--- src/rtl/seg7_scan_counter_0_99.sv ---
// ----------------------------------------------------------------------------
// seg7_scan_counter_0_99
//
// Purpose:
//   Two-digit BCD counter (00..99) that steps up or down once every TICK_DIV
//   clocks while enabled. A free-running scanner time-multiplexes the tens
//   and ones digits onto a single 4-bit BCD bus, with a channel code for the
//   downstream 7-segment decoder seg7_0_99.
//
// Parameters:
//   TICK_DIV      clk cycles per count step   (>= 2)
//   SCAN_DIV      clk cycles per digit slot   (>= 2)
//
// Ports:
//   clk           in   1  single clock, rising edge
//   rst           in   1  synchronous, active-high reset
//   en            in   1  count enable; 0 freezes digits and tick prescaler
//   up            in   1  1 = increment, 0 = decrement
//   load          in   1  synchronous load of load_tens/load_ones
//   load_tens     in   4  BCD tens value for load (clamped to 9)
//   load_ones     in   4  BCD ones value for load (clamped to 9)
//   tens          out  4  current tens digit
//   ones          out  4  current ones digit
//   wrap          out  1  one-cycle pulse on 99->00 (up) or 00->99 (down)
//   bcd           out  4  scanned digit to the decoder
//   disp_channel  out  2  2 = tens slot, 1 = ones slot
// ----------------------------------------------------------------------------
module seg7_scan_counter_0_99 #(
    parameter int TICK_DIV = 50_000_000,
    parameter int SCAN_DIV = 50_000
) (
    input  logic       clk,
    input  logic       rst,
    input  logic       en,
    input  logic       up,
    input  logic       load,
    input  logic [3:0] load_tens,
    input  logic [3:0] load_ones,
    output logic [3:0] tens,
    output logic [3:0] ones,
    output logic       wrap,
    output logic [3:0] bcd,
    output logic [1:0] disp_channel
);

    localparam int TW = (TICK_DIV > 1) ? $clog2(TICK_DIV) : 1;
    localparam int SW = (SCAN_DIV > 1) ? $clog2(SCAN_DIV) : 1;
    localparam logic [TW-1:0] TICK_LAST = TW'(TICK_DIV - 1);
    localparam logic [SW-1:0] SCAN_LAST = SW'(SCAN_DIV - 1);

    logic [TW-1:0] r_tick_cnt;
    logic [SW-1:0] r_scan_cnt;
    logic          r_slot_tens;
    logic [3:0]    r_tens;
    logic [3:0]    r_ones;
    logic          r_wrap;
    logic [3:0]    r_bcd;
    logic [1:0]    r_disp;

    logic          w_tick;
    logic [3:0]    w_step_tens;
    logic [3:0]    w_step_ones;
    logic          w_step_wrap;

    // Load values above 9 are not valid BCD; saturate them to 9.
    function automatic logic [3:0] clamp9(input logic [3:0] v);
        return (v > 4'd9) ? 4'd9 : v;
    endfunction

    assign w_tick = en && (r_tick_cnt == TICK_LAST);

    // Next digit pair for one count step in the selected direction.
    always_comb begin
        w_step_tens = r_tens;
        w_step_ones = r_ones;
        w_step_wrap = 1'b0;
        if (up) begin
            if (r_ones != 4'd9) begin
                w_step_ones = r_ones + 4'd1;
            end else begin
                w_step_ones = 4'd0;
                if (r_tens != 4'd9) begin
                    w_step_tens = r_tens + 4'd1;
                end else begin
                    w_step_tens = 4'd0;
                    w_step_wrap = 1'b1;
                end
            end
        end else begin
            if (r_ones != 4'd0) begin
                w_step_ones = r_ones - 4'd1;
            end else begin
                w_step_ones = 4'd9;
                if (r_tens != 4'd0) begin
                    w_step_tens = r_tens - 4'd1;
                end else begin
                    w_step_tens = 4'd9;
                    w_step_wrap = 1'b1;
                end
            end
        end
    end

    // Tick prescaler: load restarts the count period, en=0 freezes it.
    always_ff @(posedge clk) begin
        if (rst || load) begin
            r_tick_cnt <= '0;
        end else if (en) begin
            r_tick_cnt <= (r_tick_cnt == TICK_LAST) ? '0 : r_tick_cnt + 1'b1;
        end
    end

    // Digit registers and wrap pulse. Load wins over a coincident tick and
    // that tick is simply lost.
    always_ff @(posedge clk) begin
        if (rst) begin
            r_tens <= 4'd0;
            r_ones <= 4'd0;
            r_wrap <= 1'b0;
        end else if (load) begin
            r_tens <= clamp9(load_tens);
            r_ones <= clamp9(load_ones);
            r_wrap <= 1'b0;
        end else if (w_tick) begin
            r_tens <= w_step_tens;
            r_ones <= w_step_ones;
            r_wrap <= w_step_wrap;
        end else begin
            r_wrap <= 1'b0;
        end
    end

    // Scanner runs regardless of en/load. The slot flag flips on the last
    // count, and the registered bus outputs follow the slot one cycle
    // later, so each (channel, digit) pair is updated together.
    always_ff @(posedge clk) begin
        if (rst) begin
            r_scan_cnt  <= '0;
            r_slot_tens <= 1'b1;
            r_bcd       <= 4'd0;
            r_disp      <= 2'd2;
        end else begin
            if (r_scan_cnt == SCAN_LAST) begin
                r_scan_cnt  <= '0;
                r_slot_tens <= ~r_slot_tens;
            end else begin
                r_scan_cnt <= r_scan_cnt + 1'b1;
            end
            r_bcd  <= r_slot_tens ? r_tens : r_ones;
            r_disp <= r_slot_tens ? 2'd2 : 2'd1;
        end
    end

    assign tens         = r_tens;
    assign ones         = r_ones;
    assign wrap         = r_wrap;
    assign bcd          = r_bcd;
    assign disp_channel = r_disp;

endmodule

--- config.mk ---
export PLATFORM = asap7
export DESIGN_NAME = seg7_scan_counter_0_99
export DESIGN_NICKNAME = d
export VERILOG_FILES = /design/src/rtl/seg7_scan_counter_0_99.sv
export SDC_FILE = /design/constraint.sdc
export NUM_CORES = 1
export LEC_CHECK = 0
export BUFFER_PORTS_ARGS = -buffer_cell BUFx2_ASAP7_75t_R
export CORE_AREA = 1 1 10.6 10.8
export CORNER = TC
export DETAILED_ROUTE_END_ITERATION = 10
export DIE_AREA = 0 0 11.6 11.8
export GPL_ROUTABILITY_DRIVEN = 1
export GPL_TIMING_DRIVEN = 1
export PLACE_DENSITY = 0.81
export SETUP_SLACK_MARGIN = 40.0
export SLEW_MARGIN = 10
export SYNTH_ARGS = -nofsm -noshare
export SYNTH_HDL_FRONTEND = slang
export SYNTH_SLANG_ARGS = --single-unit
--- constraint.sdc ---
# times in ps, capacitances in fF
create_clock -name clk -period 375 [get_ports clk]
set_input_delay 56.25 -clock clk [delete_from_list [all_inputs] [get_ports clk]]
set_output_delay 56.25 -clock clk [all_outputs]
set_load 5 [all_outputs]
==> flow_summary.json, run 1 <==
{
  "outcome": "finished, final reports clean",
  "crit_arrival_ps": 380,
  "r2r_start": "r_scan_cnt[2]$_SDFF_PP0_",
  "hpwl_um": 551,
  "io_buffers": 27,
  "gr-total-overflow": 0,
  "setup_viol": 0,
  "power_switching_share_pct": 28.4,
  "finalMaxSlewViolations": 0,
  "drt_pre_antenna_iters": 4,
  "place_ws_ps": 30.5,
  "fin_crit_ps": 330,
  "relSlewSlack_pct": 67.2,
  "ys_ff_latch": 58,
  "cp-end-kind": "register",
  "fill_cells": 474,
  "finalPower_uw": 350,
  "cp.required_ps": 425,
  "dr_wl_m3_um": 406,
  "p_leak_nw": 45.1,
  "clk_latency_ps": 63,
  "nets": 396,
  "synth_area_leader_cell": "DFFHQNx1",
  "min_from": "rst",
  "crit_fanout": 8,
  "yosys-top-cells-count": "DFFHQNx1, INVx1, AND3x1",
  "ant_nets": 0,
  "start_util_pct": 47.9,
  "hold_viol_final": 0,
  "synth_top_flop_cell": "DFFHQNx1",
  "cp-start-kind": "register",
  "tightest_slew_ps": 105,
  "cts_buffers": 9,
  "cts_max_level": 3,
  "grt_pass1_vias": 2972,
  "p_seq_share_pct": 54.5,
  "peakVddDrop_mv": 2.31,
  "syn2layout_area_growth_pct": 11.7,
  "synthTopCellsByArea": "DFFHQNx1, AND3x1, OR3x1",
  "synth_async_sr_flop_share_pct": 0,
  "dieArea_um2": 137,
  "ys_seq_area_share_pct": 38.0,
  "fin_setup_tns_ps": 0,
  "finish.utilization_pct": 53.5,
  "synth_cell_type_count": 30,
  "maxCapViolCount": 0,
  "startpoint": "r_scan_cnt[2]$_SDFF_PP0_",
  "finalWirelength_um": 772,
  "clock_power_share_pct": 32.1,
  "multi_input_area_um2": 25.1,
  "grt_use_total_pct": 7.14,
  "netlist_area_um2": 44.5,
  "internal_power_uw": 250,
  "rows": 36,
  "dieWidth_um": 11.6,
  "clock_sinks": 58,
  "finClkSkew_ps": 6.12,
  "core_area_um2": 92.9,
  "synthCells": 350,
  "yosys.area.top_type_share_pct": 38.0,
  "comb_power_share_pct": 13.4,
  "avgViaCountPerCell": 6.95,
  "power.switching_uw": 99.5,
  "drc": 0,
  "setup_ws_ps": 44.9,
  "synth.most_common_cell": "DFFHQNx1",
  "fin_crit_sh_pct": 88.0,
  "clockBufferDepth": 2,
  "drtIter0Drc": 74,
  "ctsRootBufferMaster": "BUFx2",
  "seq_area_um2": 16.9,
  "rsz0062_at_grt": "false",
  "cts_tree": "done",
  "dr_wl_m4_um": 66,
  "path_clk_slew_ps": 32,
  "io_pins": 28,
  "rrSetupSlack_ps": 45,
  "path_class": "reg2reg",
  "grt_pass1_wl_mm": 1.28,
  "wl_per_cell_um": 1.68,
  "grt_max_degree": 17,
  "hold_path.class": "in2reg",
  "syn_area_per_cell_um2": 0.127,
  "dr_total_vias": 3195,
  "powerDensity_nw_per_um2": 7040,
  "die_h_um": 11.8,
  "fmax_ghz": 3.03,
  "yosys_warnings": 1,
  "syn_nets": 363,
  "antennaDiodeCount": 0,
  "drive_above_1_share_pct": 36.3,
  "whs_ps": 8.09,
  "drt-m2-wl_um": 275,
  "gp_congestion": 0.557
}
-- worst max-delay path: stages, from the launching register on --
cell,delay (ps)
DFFHQNx1,59
OR4x2,60
OR5x1,62
OR3x1,43
OR3x1,38
XOR2x2,37
AND2x4,18
-- repair_timing --
action,CTS,global route
setup buffers,4,3
pin swaps,0,1
hold buffers,0,0
gates resized for setup,2,0
endpoints found under the setup margin,2,2
-- registers in the layout, summed over array words and instances, names as in the netlist --
name and cells:
wrap 1, r_slot_tens 1, r_tick_cnt 26, disp_channel 2
r_scan_cnt 16, ones 4, tens 4, bcd 4
-- power groups by stage --
stage | Sequential [mW] | Clock [mW] | Combinational [mW]
final | 0.191 | 0.112 | 0.0469
after global routing | 0.191 | 0.119 | 0.0490
after CTS | 0.191 | 0.113 | 0.0468
after detailed placement | 0.199 | 0 | 0.0448
after global placement | 0.199 | 0 | 0.0444
after floorplan | 0.196 | 0 | 0.0402
-- cells by family (layout without fill, tap and decap cells) --
group                  Yosys count  count (layout)  synth area share (%)
XOR/XNOR                        17              17                  6.15
buffers and inverters           47              85                  5.83
AND/OR/NAND/NOR                165             165                  34.3
flip-flops                      58              58                  38.0
AO/OA/AOI/OAI                   63              63                  15.8
-- layer usage --
metal	global-route usage (%)	share of wire, %
M7	0	0
M6	0	0
M4	1.95	8.5
M3	15.4	53
M5	2.85	3.0
M2	14.6	36
-- metrics by stage --
step                      instance area (um^2)  cells
after floorplan                           44.5    350
after global placement                    47.7    437
after detailed placement                  47.7    437
after CTS                                 49.5    457
after global routing                      49.7    460
final                                     49.7    460
-- cells in the final DEF (no fill, tap or decap), drive strengths merged, types with 2 or more instances in the layout --
master	count
AND2	22
OR4	7
OR2	16
XOR2	15
AND3	30
OA33	2
NAND3	2
OA21	15
AND5	3
XNOR2	2
AO21	16
OR5	8
INV	35
DFFHQN	58
OR3	29
OA211	13
NOR2	11
BUF	50
AND4	10
OAI21	8
AOI21	4
NAND2	27
-- final cells by class --
cell class	count	share of cell area (%)
multi-input combinational	245	50.5
sequential	58	34.0
timing repair buffer	38	5.89
tap	72	4.22
inverter	31	2.73
clock buffer	12	2.02
clock inverter	4	0.586
-- final timing paths --
| kind | to | cells past startpoint |
|---|---|---|
| max reg2reg | r_scan_cnt[15]$_SDFF_PP0_ | 6 |
| min reg2reg | r_tick_cnt[3]$_SDFFE_PP0P_ | 2 |
| min | ones[1]$_SDFFE_PP0P_ | 2 |
| max | r_scan_cnt[15]$_SDFF_PP0_ | 6 |
Note: power is estimated with default switching activity, not from simulation.
==> inputs of run 2 (changes only) <==
==> constraint.sdc (replaced) <==
# times in ps, capacitances in fF
create_clock -name clk -period 375 [get_ports clk]
set_input_delay 75 -clock clk [delete_from_list [all_inputs] [get_ports clk]]
set_output_delay 75 -clock clk [all_outputs]
set_load 5 [all_outputs]
==> run 2 against run 1 <==
Clock power up 21%. Setup slack worse by 3.1 ps. Critical path depth unchanged. Critical path type unchanged. Largest power group unchanged.
==> flow_summary.json, run 2 (synthesis gave the netlist of run 1 again) <==
{
  "outcome": "finished, final reports clean",
  "finish.utilization_pct": 53.9,
  "peakVddDrop_mv": 2.53,
  "io_buffers": 27,
  "dieWidth_um": 11.6,
  "critPathBufInv": 0,
  "wl_per_cell_um": 1.62,
  "grt_use_total_pct": 6.92,
  "cts_max_level": 3,
  "layout_commonest_cell": "DFFHQNx1",
  "path_delay_family": "simple AND/OR/NAND/NOR gates",
  "drt_pre_antenna_iters": 3,
  "fin_setup_tns_ps": 0,
  "place_ws_ps": 31.8,
  "fill_cells": 467,
  "dieArea_um2": 137,
  "cts_tree": "done",
  "die_h_um": 11.8,
  "dr_total_vias": 3207,
  "fmax_ghz": 3.00,
  "ctsRootBufferMaster": "BUFx2",
  "path_clk_slew_ps": 30,
  "path_class": "reg2reg",
  "whs_ps": 30.1,
  "cts_hold_buf": 0,
  "maxCapViolCount": 0,
  "largest_register_ffs": 26,
  "cp-start-kind": "register",
  "crit_arrival_ps": 382,
  "finClkSkew_ps": 5.99,
  "p_leak_nw": 45.6,
  "clockBufferDepth": 2,
  "drc": 0,
  "gp_congestion": 0.569,
  "setup_ws_ps": 41.8,
  "syn2layout_area_growth_pct": 12.5,
  "fin_crit_sh_pct": 88.9,
  "grt_pass1_vias": 2936,
  "grt_max_degree": 17,
  "worstRegToRegCells": 6,
  "min_from": "rst",
  "hold_path_end": "ones[1]$_SDFFE_PP0P_",
  "rows": 36,
  "antennaDiodeCount": 0,
  "rsz0062_at_grt": "true",
  "critPathMaxStageDelay_ps": 64,
  "crit_fanout": 8,
  "finalMaxSlewViolations": 0,
  "tightest_slew_ps": 103,
  "cts_buffers": 9,
  "clock_sinks": 58,
  "cp.required_ps": 424,
  "dr_wl_m4_um": 75,
  "nets": 396,
  "hold_viol_final": 0,
  "r2r_start": "r_scan_cnt[2]$_SDFF_PP0_",
  "io_pins": 28,
  "top_regs": "r_tick_cnt: 26 flops, r_scan_cnt: 16 flops",
  "grt_pass1_wl_mm": 1.25,
  "slowest_stage": "OR5x1",
  "drtIter0Drc": 88,
  "core_area_um2": 92.9,
  "powerDensity_nw_per_um2": 7440,
  "gr-total-overflow": 0,
  "hpwl_um": 542,
  "relSlewSlack_pct": 67.7,
  "cp-end-kind": "register",
  "cp_num_cells": 6,
  "drt-m2-wl_um": 278,
  "crit_top_cell": "OR3x1",
  "mostFrequentLayoutCells": "DFFHQNx1, BUFx2, INVx1",
  "r2r-end": "r_scan_cnt[15]$_SDFF_PP0_",
  "rrSetupSlack_ps": 42,
  "start_util_pct": 47.9,
  "finalWirelength_um": 747,
  "ant_nets": 0,
  "drive_above_1_share_pct": 36.6,
  "hold_depth": 2,
  "setup_viol": 0,
  "max_flop_register": "r_tick_cnt",
  "hold_path.class": "in2reg",
  "clk_latency_ps": 61,
  "avgViaCountPerCell": 6.97,
  "cp_cell_sequence": "OR4x2 -> OR5x1 -> OR3x1 -> OR3x1 -> XOR2x2 -> AND2x4",
  "dr_wl_m3_um": 372,
  "fin_crit_ps": 333
}
==> run 2: cell types whose count changed in the layout (fill, tap and decap cells not counted), sizes merged <==
cell and change:
BUF +4, INV -4
==> run 2: worst register-to-register path: stages (launching register included) <==
cell and delay [ps]:
DFFHQNx1 62, OR4x2 62, OR5x1 64, OR3x1 44
OR3x1 37, XOR2x2 36, AND2x4 18
==> run 2: per-layer routing <==
metal | vias to the layer above | global-route usage, % | share of wire, %
M7 | - | 0 | 0
M6 | 0 | 0 | 0
M5 | 0 | 2.27 | 2.7
M4 | 26 | 2.24 | 10
M3 | 183 | 13.8 | 50
M2 | 1711 | 15.5 | 37
M1 | 1287 | - | -
==> run 2: where the power goes <==
part	total, mW	internal, mW	switching (mW)	leakage [nW]
Sequential	0.191	0.186	0.00500	12.8
Clock	0.135	0.0697	0.0653	1.88
Combinational	0.0471	0.0224	0.0246	30.9
==> run 2: cell type report <==
cell class,instances,area [um^2],area share (%)
multi-input cells,245,25.2,50.3
repair buffers,38,2.93,5.85
well taps,72,2.10,4.19
flip-flops and latches,58,16.9,33.8
clock buffers,16,1.60,3.20
inverters,31,1.36,2.71
==> run 2: how the worst max path moves through the flow <==
| stage | from | slack [ps] | endpoint |
|---|---|---|---|
| final | r_scan_cnt[2]$_SDFF_PP0_ | 42 | r_scan_cnt[15]$_SDFF_PP0_ |
| after global routing | r_scan_cnt[2]$_SDFF_PP0_ | 36 | r_scan_cnt[15]$_SDFF_PP0_ |
| after CTS | r_scan_cnt[2]$_SDFF_PP0_ | 39 | r_scan_cnt[15]$_SDFF_PP0_ |
| after detailed placement | r_scan_cnt[0]$_SDFF_PP0_ | 32 | r_scan_cnt[15]$_SDFF_PP0_ |
| after global placement | r_scan_cnt[0]$_SDFF_PP0_ | 36 | r_scan_cnt[15]$_SDFF_PP0_ |
| after floorplan | r_tick_cnt[1]$_SDFFE_PP0P_ | 46 | r_tick_cnt[22]$_SDFFE_PP0P_ |
==> run 2: repair_timing <==
action | in CTS | in global routing
setup endpoints to repair | 2 | 4
gates resized for setup | 2 | 1
cloned | 0 | 0
pin swaps | 0 | 0
setup buffers | 3 | 3
==> run 2: per-stage QoR <==
step                power (mW)  area [um^2]  instances
floorplan                0.236         44.5        350
global placement         0.244         47.8        438
detailed placement       0.244         47.8        438
CTS                      0.373         49.8        457
global route             0.383         50.1        460
finish                   0.373         50.1        460
==> inputs of run 3 (changes only) <==
- CTS_BUF_LIST: default -> BUFx16f_ASAP7_75t_R
==> run 3 against run 2 <==
Cell count is 0.22% lower. Largest power group is now clock. Combinational power barely moved. Power increased by 33%. Via count decreased by 0.65%. Clock power up 86%. Clock-buffer cell count is 7 lower. Critical path depth stayed put. First-iteration DRC count up 15%. Sequential share of layout area shrank 1.0 points. Sequential cell count is the same. Setup slack lost 2.3 ps.
==> flow_summary.json, run 3 (synthesis gave the netlist of run 1 again) <==
{
  "dr_total_vias": 3186,
  "r2r-end": "r_scan_cnt[15]$_SDFF_PP0_",
  "worstRegToRegCells": 6,
  "place_ws_ps": 31.8,
  "peakVddDrop_mv": 3.98,
  "largest_register_ffs": 26,
  "fin_crit_sh_pct": 89.5,
  "rrSetupSlack_ps": 40,
  "layout_commonest_cell": "DFFHQNx1",
  "gr-total-overflow": 0,
  "grt_max_degree": 17,
  "setup_ws_ps": 39.6,
  "grt_pass1_vias": 2911,
  "clock_power_share_pct": 50.9,
  "hold_viol_final": 0,
  "grt_use_total_pct": 7.07,
  "fmax_ghz": 2.98,
  "fin_setup_tns_ps": 0,
  "syn2layout_area_growth_pct": 16.0,
  "io_buffers": 27,
  "cp-end-kind": "register",
  "outcome": "finished, final reports clean",
  "hold_path.class": "in2reg",
  "clock_sinks": 58,
  "path_class": "reg2reg",
  "wl_per_cell_um": 1.66,
  "crit_arrival_ps": 368,
  "finish.utilization_pct": 55.6,
  "antennaDiodeCount": 0,
  "cts_hold_buf": 0,
  "avgViaCountPerCell": 6.94,
  "clockBufferDepth": 2,
  "ant_nets": 0,
  "setup_viol": 0,
  "dieArea_um2": 137,
  "drive_above_1_share_pct": 35.7,
  "rows": 36,
  "crit_fanout": 8,
  "maxCapViolCount": 0,
  "die_h_um": 11.8,
  "cp-start-kind": "register",
  "top_regs": "r_tick_cnt: 26 flops, r_scan_cnt: 16 flops",
  "start_util_pct": 47.9,
  "hpwl_um": 542,
  "max_flop_register": "r_tick_cnt",
  "comb_power_share_pct": 9.6,
  "finClkSkew_ps": 4.90,
  "drt_pre_antenna_iters": 4,
  "p_leak_nw": 48.2,
  "tightest_slew_ps": 104,
  "cts_tree": "done",
  "ctsRootBufferMaster": "BUFx16f",
  "finalMaxSlewViolations": 0,
  "slowest_stage": "OR5x1",
  "io_pins": 28,
  "rsz0062_at_grt": "true",
  "cp.required_ps": 407,
  "drtIter0Drc": 101,
  "power.switching_uw": 114,
  "core_area_um2": 92.9,
  "finalWirelength_um": 762,
  "finalPower_uw": 494,
  "fin_crit_ps": 335,
  "internal_power_uw": 380,
  "clk_latency_ps": 48,
  "nets": 395,
  "cts_max_level": 3,
  "cp_cell_sequence": "OR4x2 -> OR5x1 -> OR3x1 -> OR3x1 -> XOR2x2 -> AND2x4",
  "grt_pass1_wl_mm": 1.26,
  "mostFrequentLayoutCells": "DFFHQNx1, INVx1, AND3x1",
  "critPathMaxStageDelay_ps": 64,
  "dieWidth_um": 11.6,
  "cts_buffers": 9,
  "min_from": "rst",
  "crit_top_cell": "OR3x1",
  "powerDensity_nw_per_um2": 9560,
  "drc": 0,
  "relSlewSlack_pct": 67.4,
  "p_seq_share_pct": 39.5,
  "startpoint": "r_scan_cnt[2]$_SDFF_PP0_",
  "r2r_start": "r_scan_cnt[2]$_SDFF_PP0_",
  "fill_cells": 447,
  "hold_path_end": "ones[1]$_SDFFE_PP0P_",
  "hold_depth": 2,
  "path_clk_slew_ps": 10,
  "power_switching_share_pct": 23.0,
  "gp_congestion": 0.569
}
[run 3: cell count changes in the layout (fill, tap and decap cells not counted), sizes merged]
cell / previous run / this run
INV: 31 / 38
BUF: 54 / 46
[run 3: per-stage QoR]
stage	cells	hold slack [ps]	cell area [um^2]
CTS	454	49.5	51.2
global route	459	48.1	51.7
global placement	438	65.4	47.8
floorplan	350	63.9	44.5
finish	459	49.0	51.7
detailed placement	438	66.3	47.8
[run 3: how the worst max path moves through the flow]
| stage | end | slack (ps) |
|---|---|---|
| after detailed placement | r_scan_cnt[15]$_SDFF_PP0_ | 32 |
| after global placement | r_scan_cnt[15]$_SDFF_PP0_ | 36 |
| final | r_scan_cnt[15]$_SDFF_PP0_ | 40 |
| after CTS | r_scan_cnt[15]$_SDFF_PP0_ | 37 |
| after floorplan | r_tick_cnt[22]$_SDFFE_PP0P_ | 46 |
| after global routing | r_scan_cnt[15]$_SDFF_PP0_ | 35 |
[run 3: what timing repair did]
action / 4_1_cts / 5_1_grt
setup buffers: 0 / 5
endpoints found under the setup margin: 2 / 3
pin swaps: 0 / 2
resized for setup: 2 / 1
[run 3: cell type report]
cell class | count | area (um^2) | share of cell area, %
inverters | 31 | 1.36 | 2.62
well taps | 72 | 2.10 | 4.06
multi-input cells | 245 | 25.2 | 48.8
flip-flops and latches | 58 | 16.9 | 32.7
clock buffers | 9 | 2.89 | 5.59
repair buffers | 37 | 2.84 | 5.50
clock inverters | 7 | 0.365 | 0.706
[run 3: metal layers]
metal | wire length (um) | part of all wire [%] | global-route usage (%) | vias to the layer above
M1 | - | - | - | 1285
M2 | 281 | 37 | 15.9 | 1701
M3 | 386 | 51 | 14.1 | 175
M4 | 71 | 9.3 | 2.21 | 25
M5 | 23 | 3.0 | 2.24 | 0
M6 | 0 | 0 | 0 | 0
M7 | 0 | 0 | 0 | -
[run 3: power by group through the flow]
stage	combinational, mW	sequential, mW	clock, mW
6_report	0.0473	0.195	0.251
5_1_grt	0.0494	0.195	0.261
4_1_cts	0.0453	0.195	0.254
3_5_place_dp	0.0451	0.199	0
3_3_place_gp	0.0447	0.199	0
2_1_floorplan	0.0402	0.196	0
[run 3: worst max-delay path, delay by kind of cell, from the launching register on]
kind             cells  cell delay (ps)
XOR/XNOR             1               36
AND/OR/NAND/NOR      5              224
flip-flops           1               61
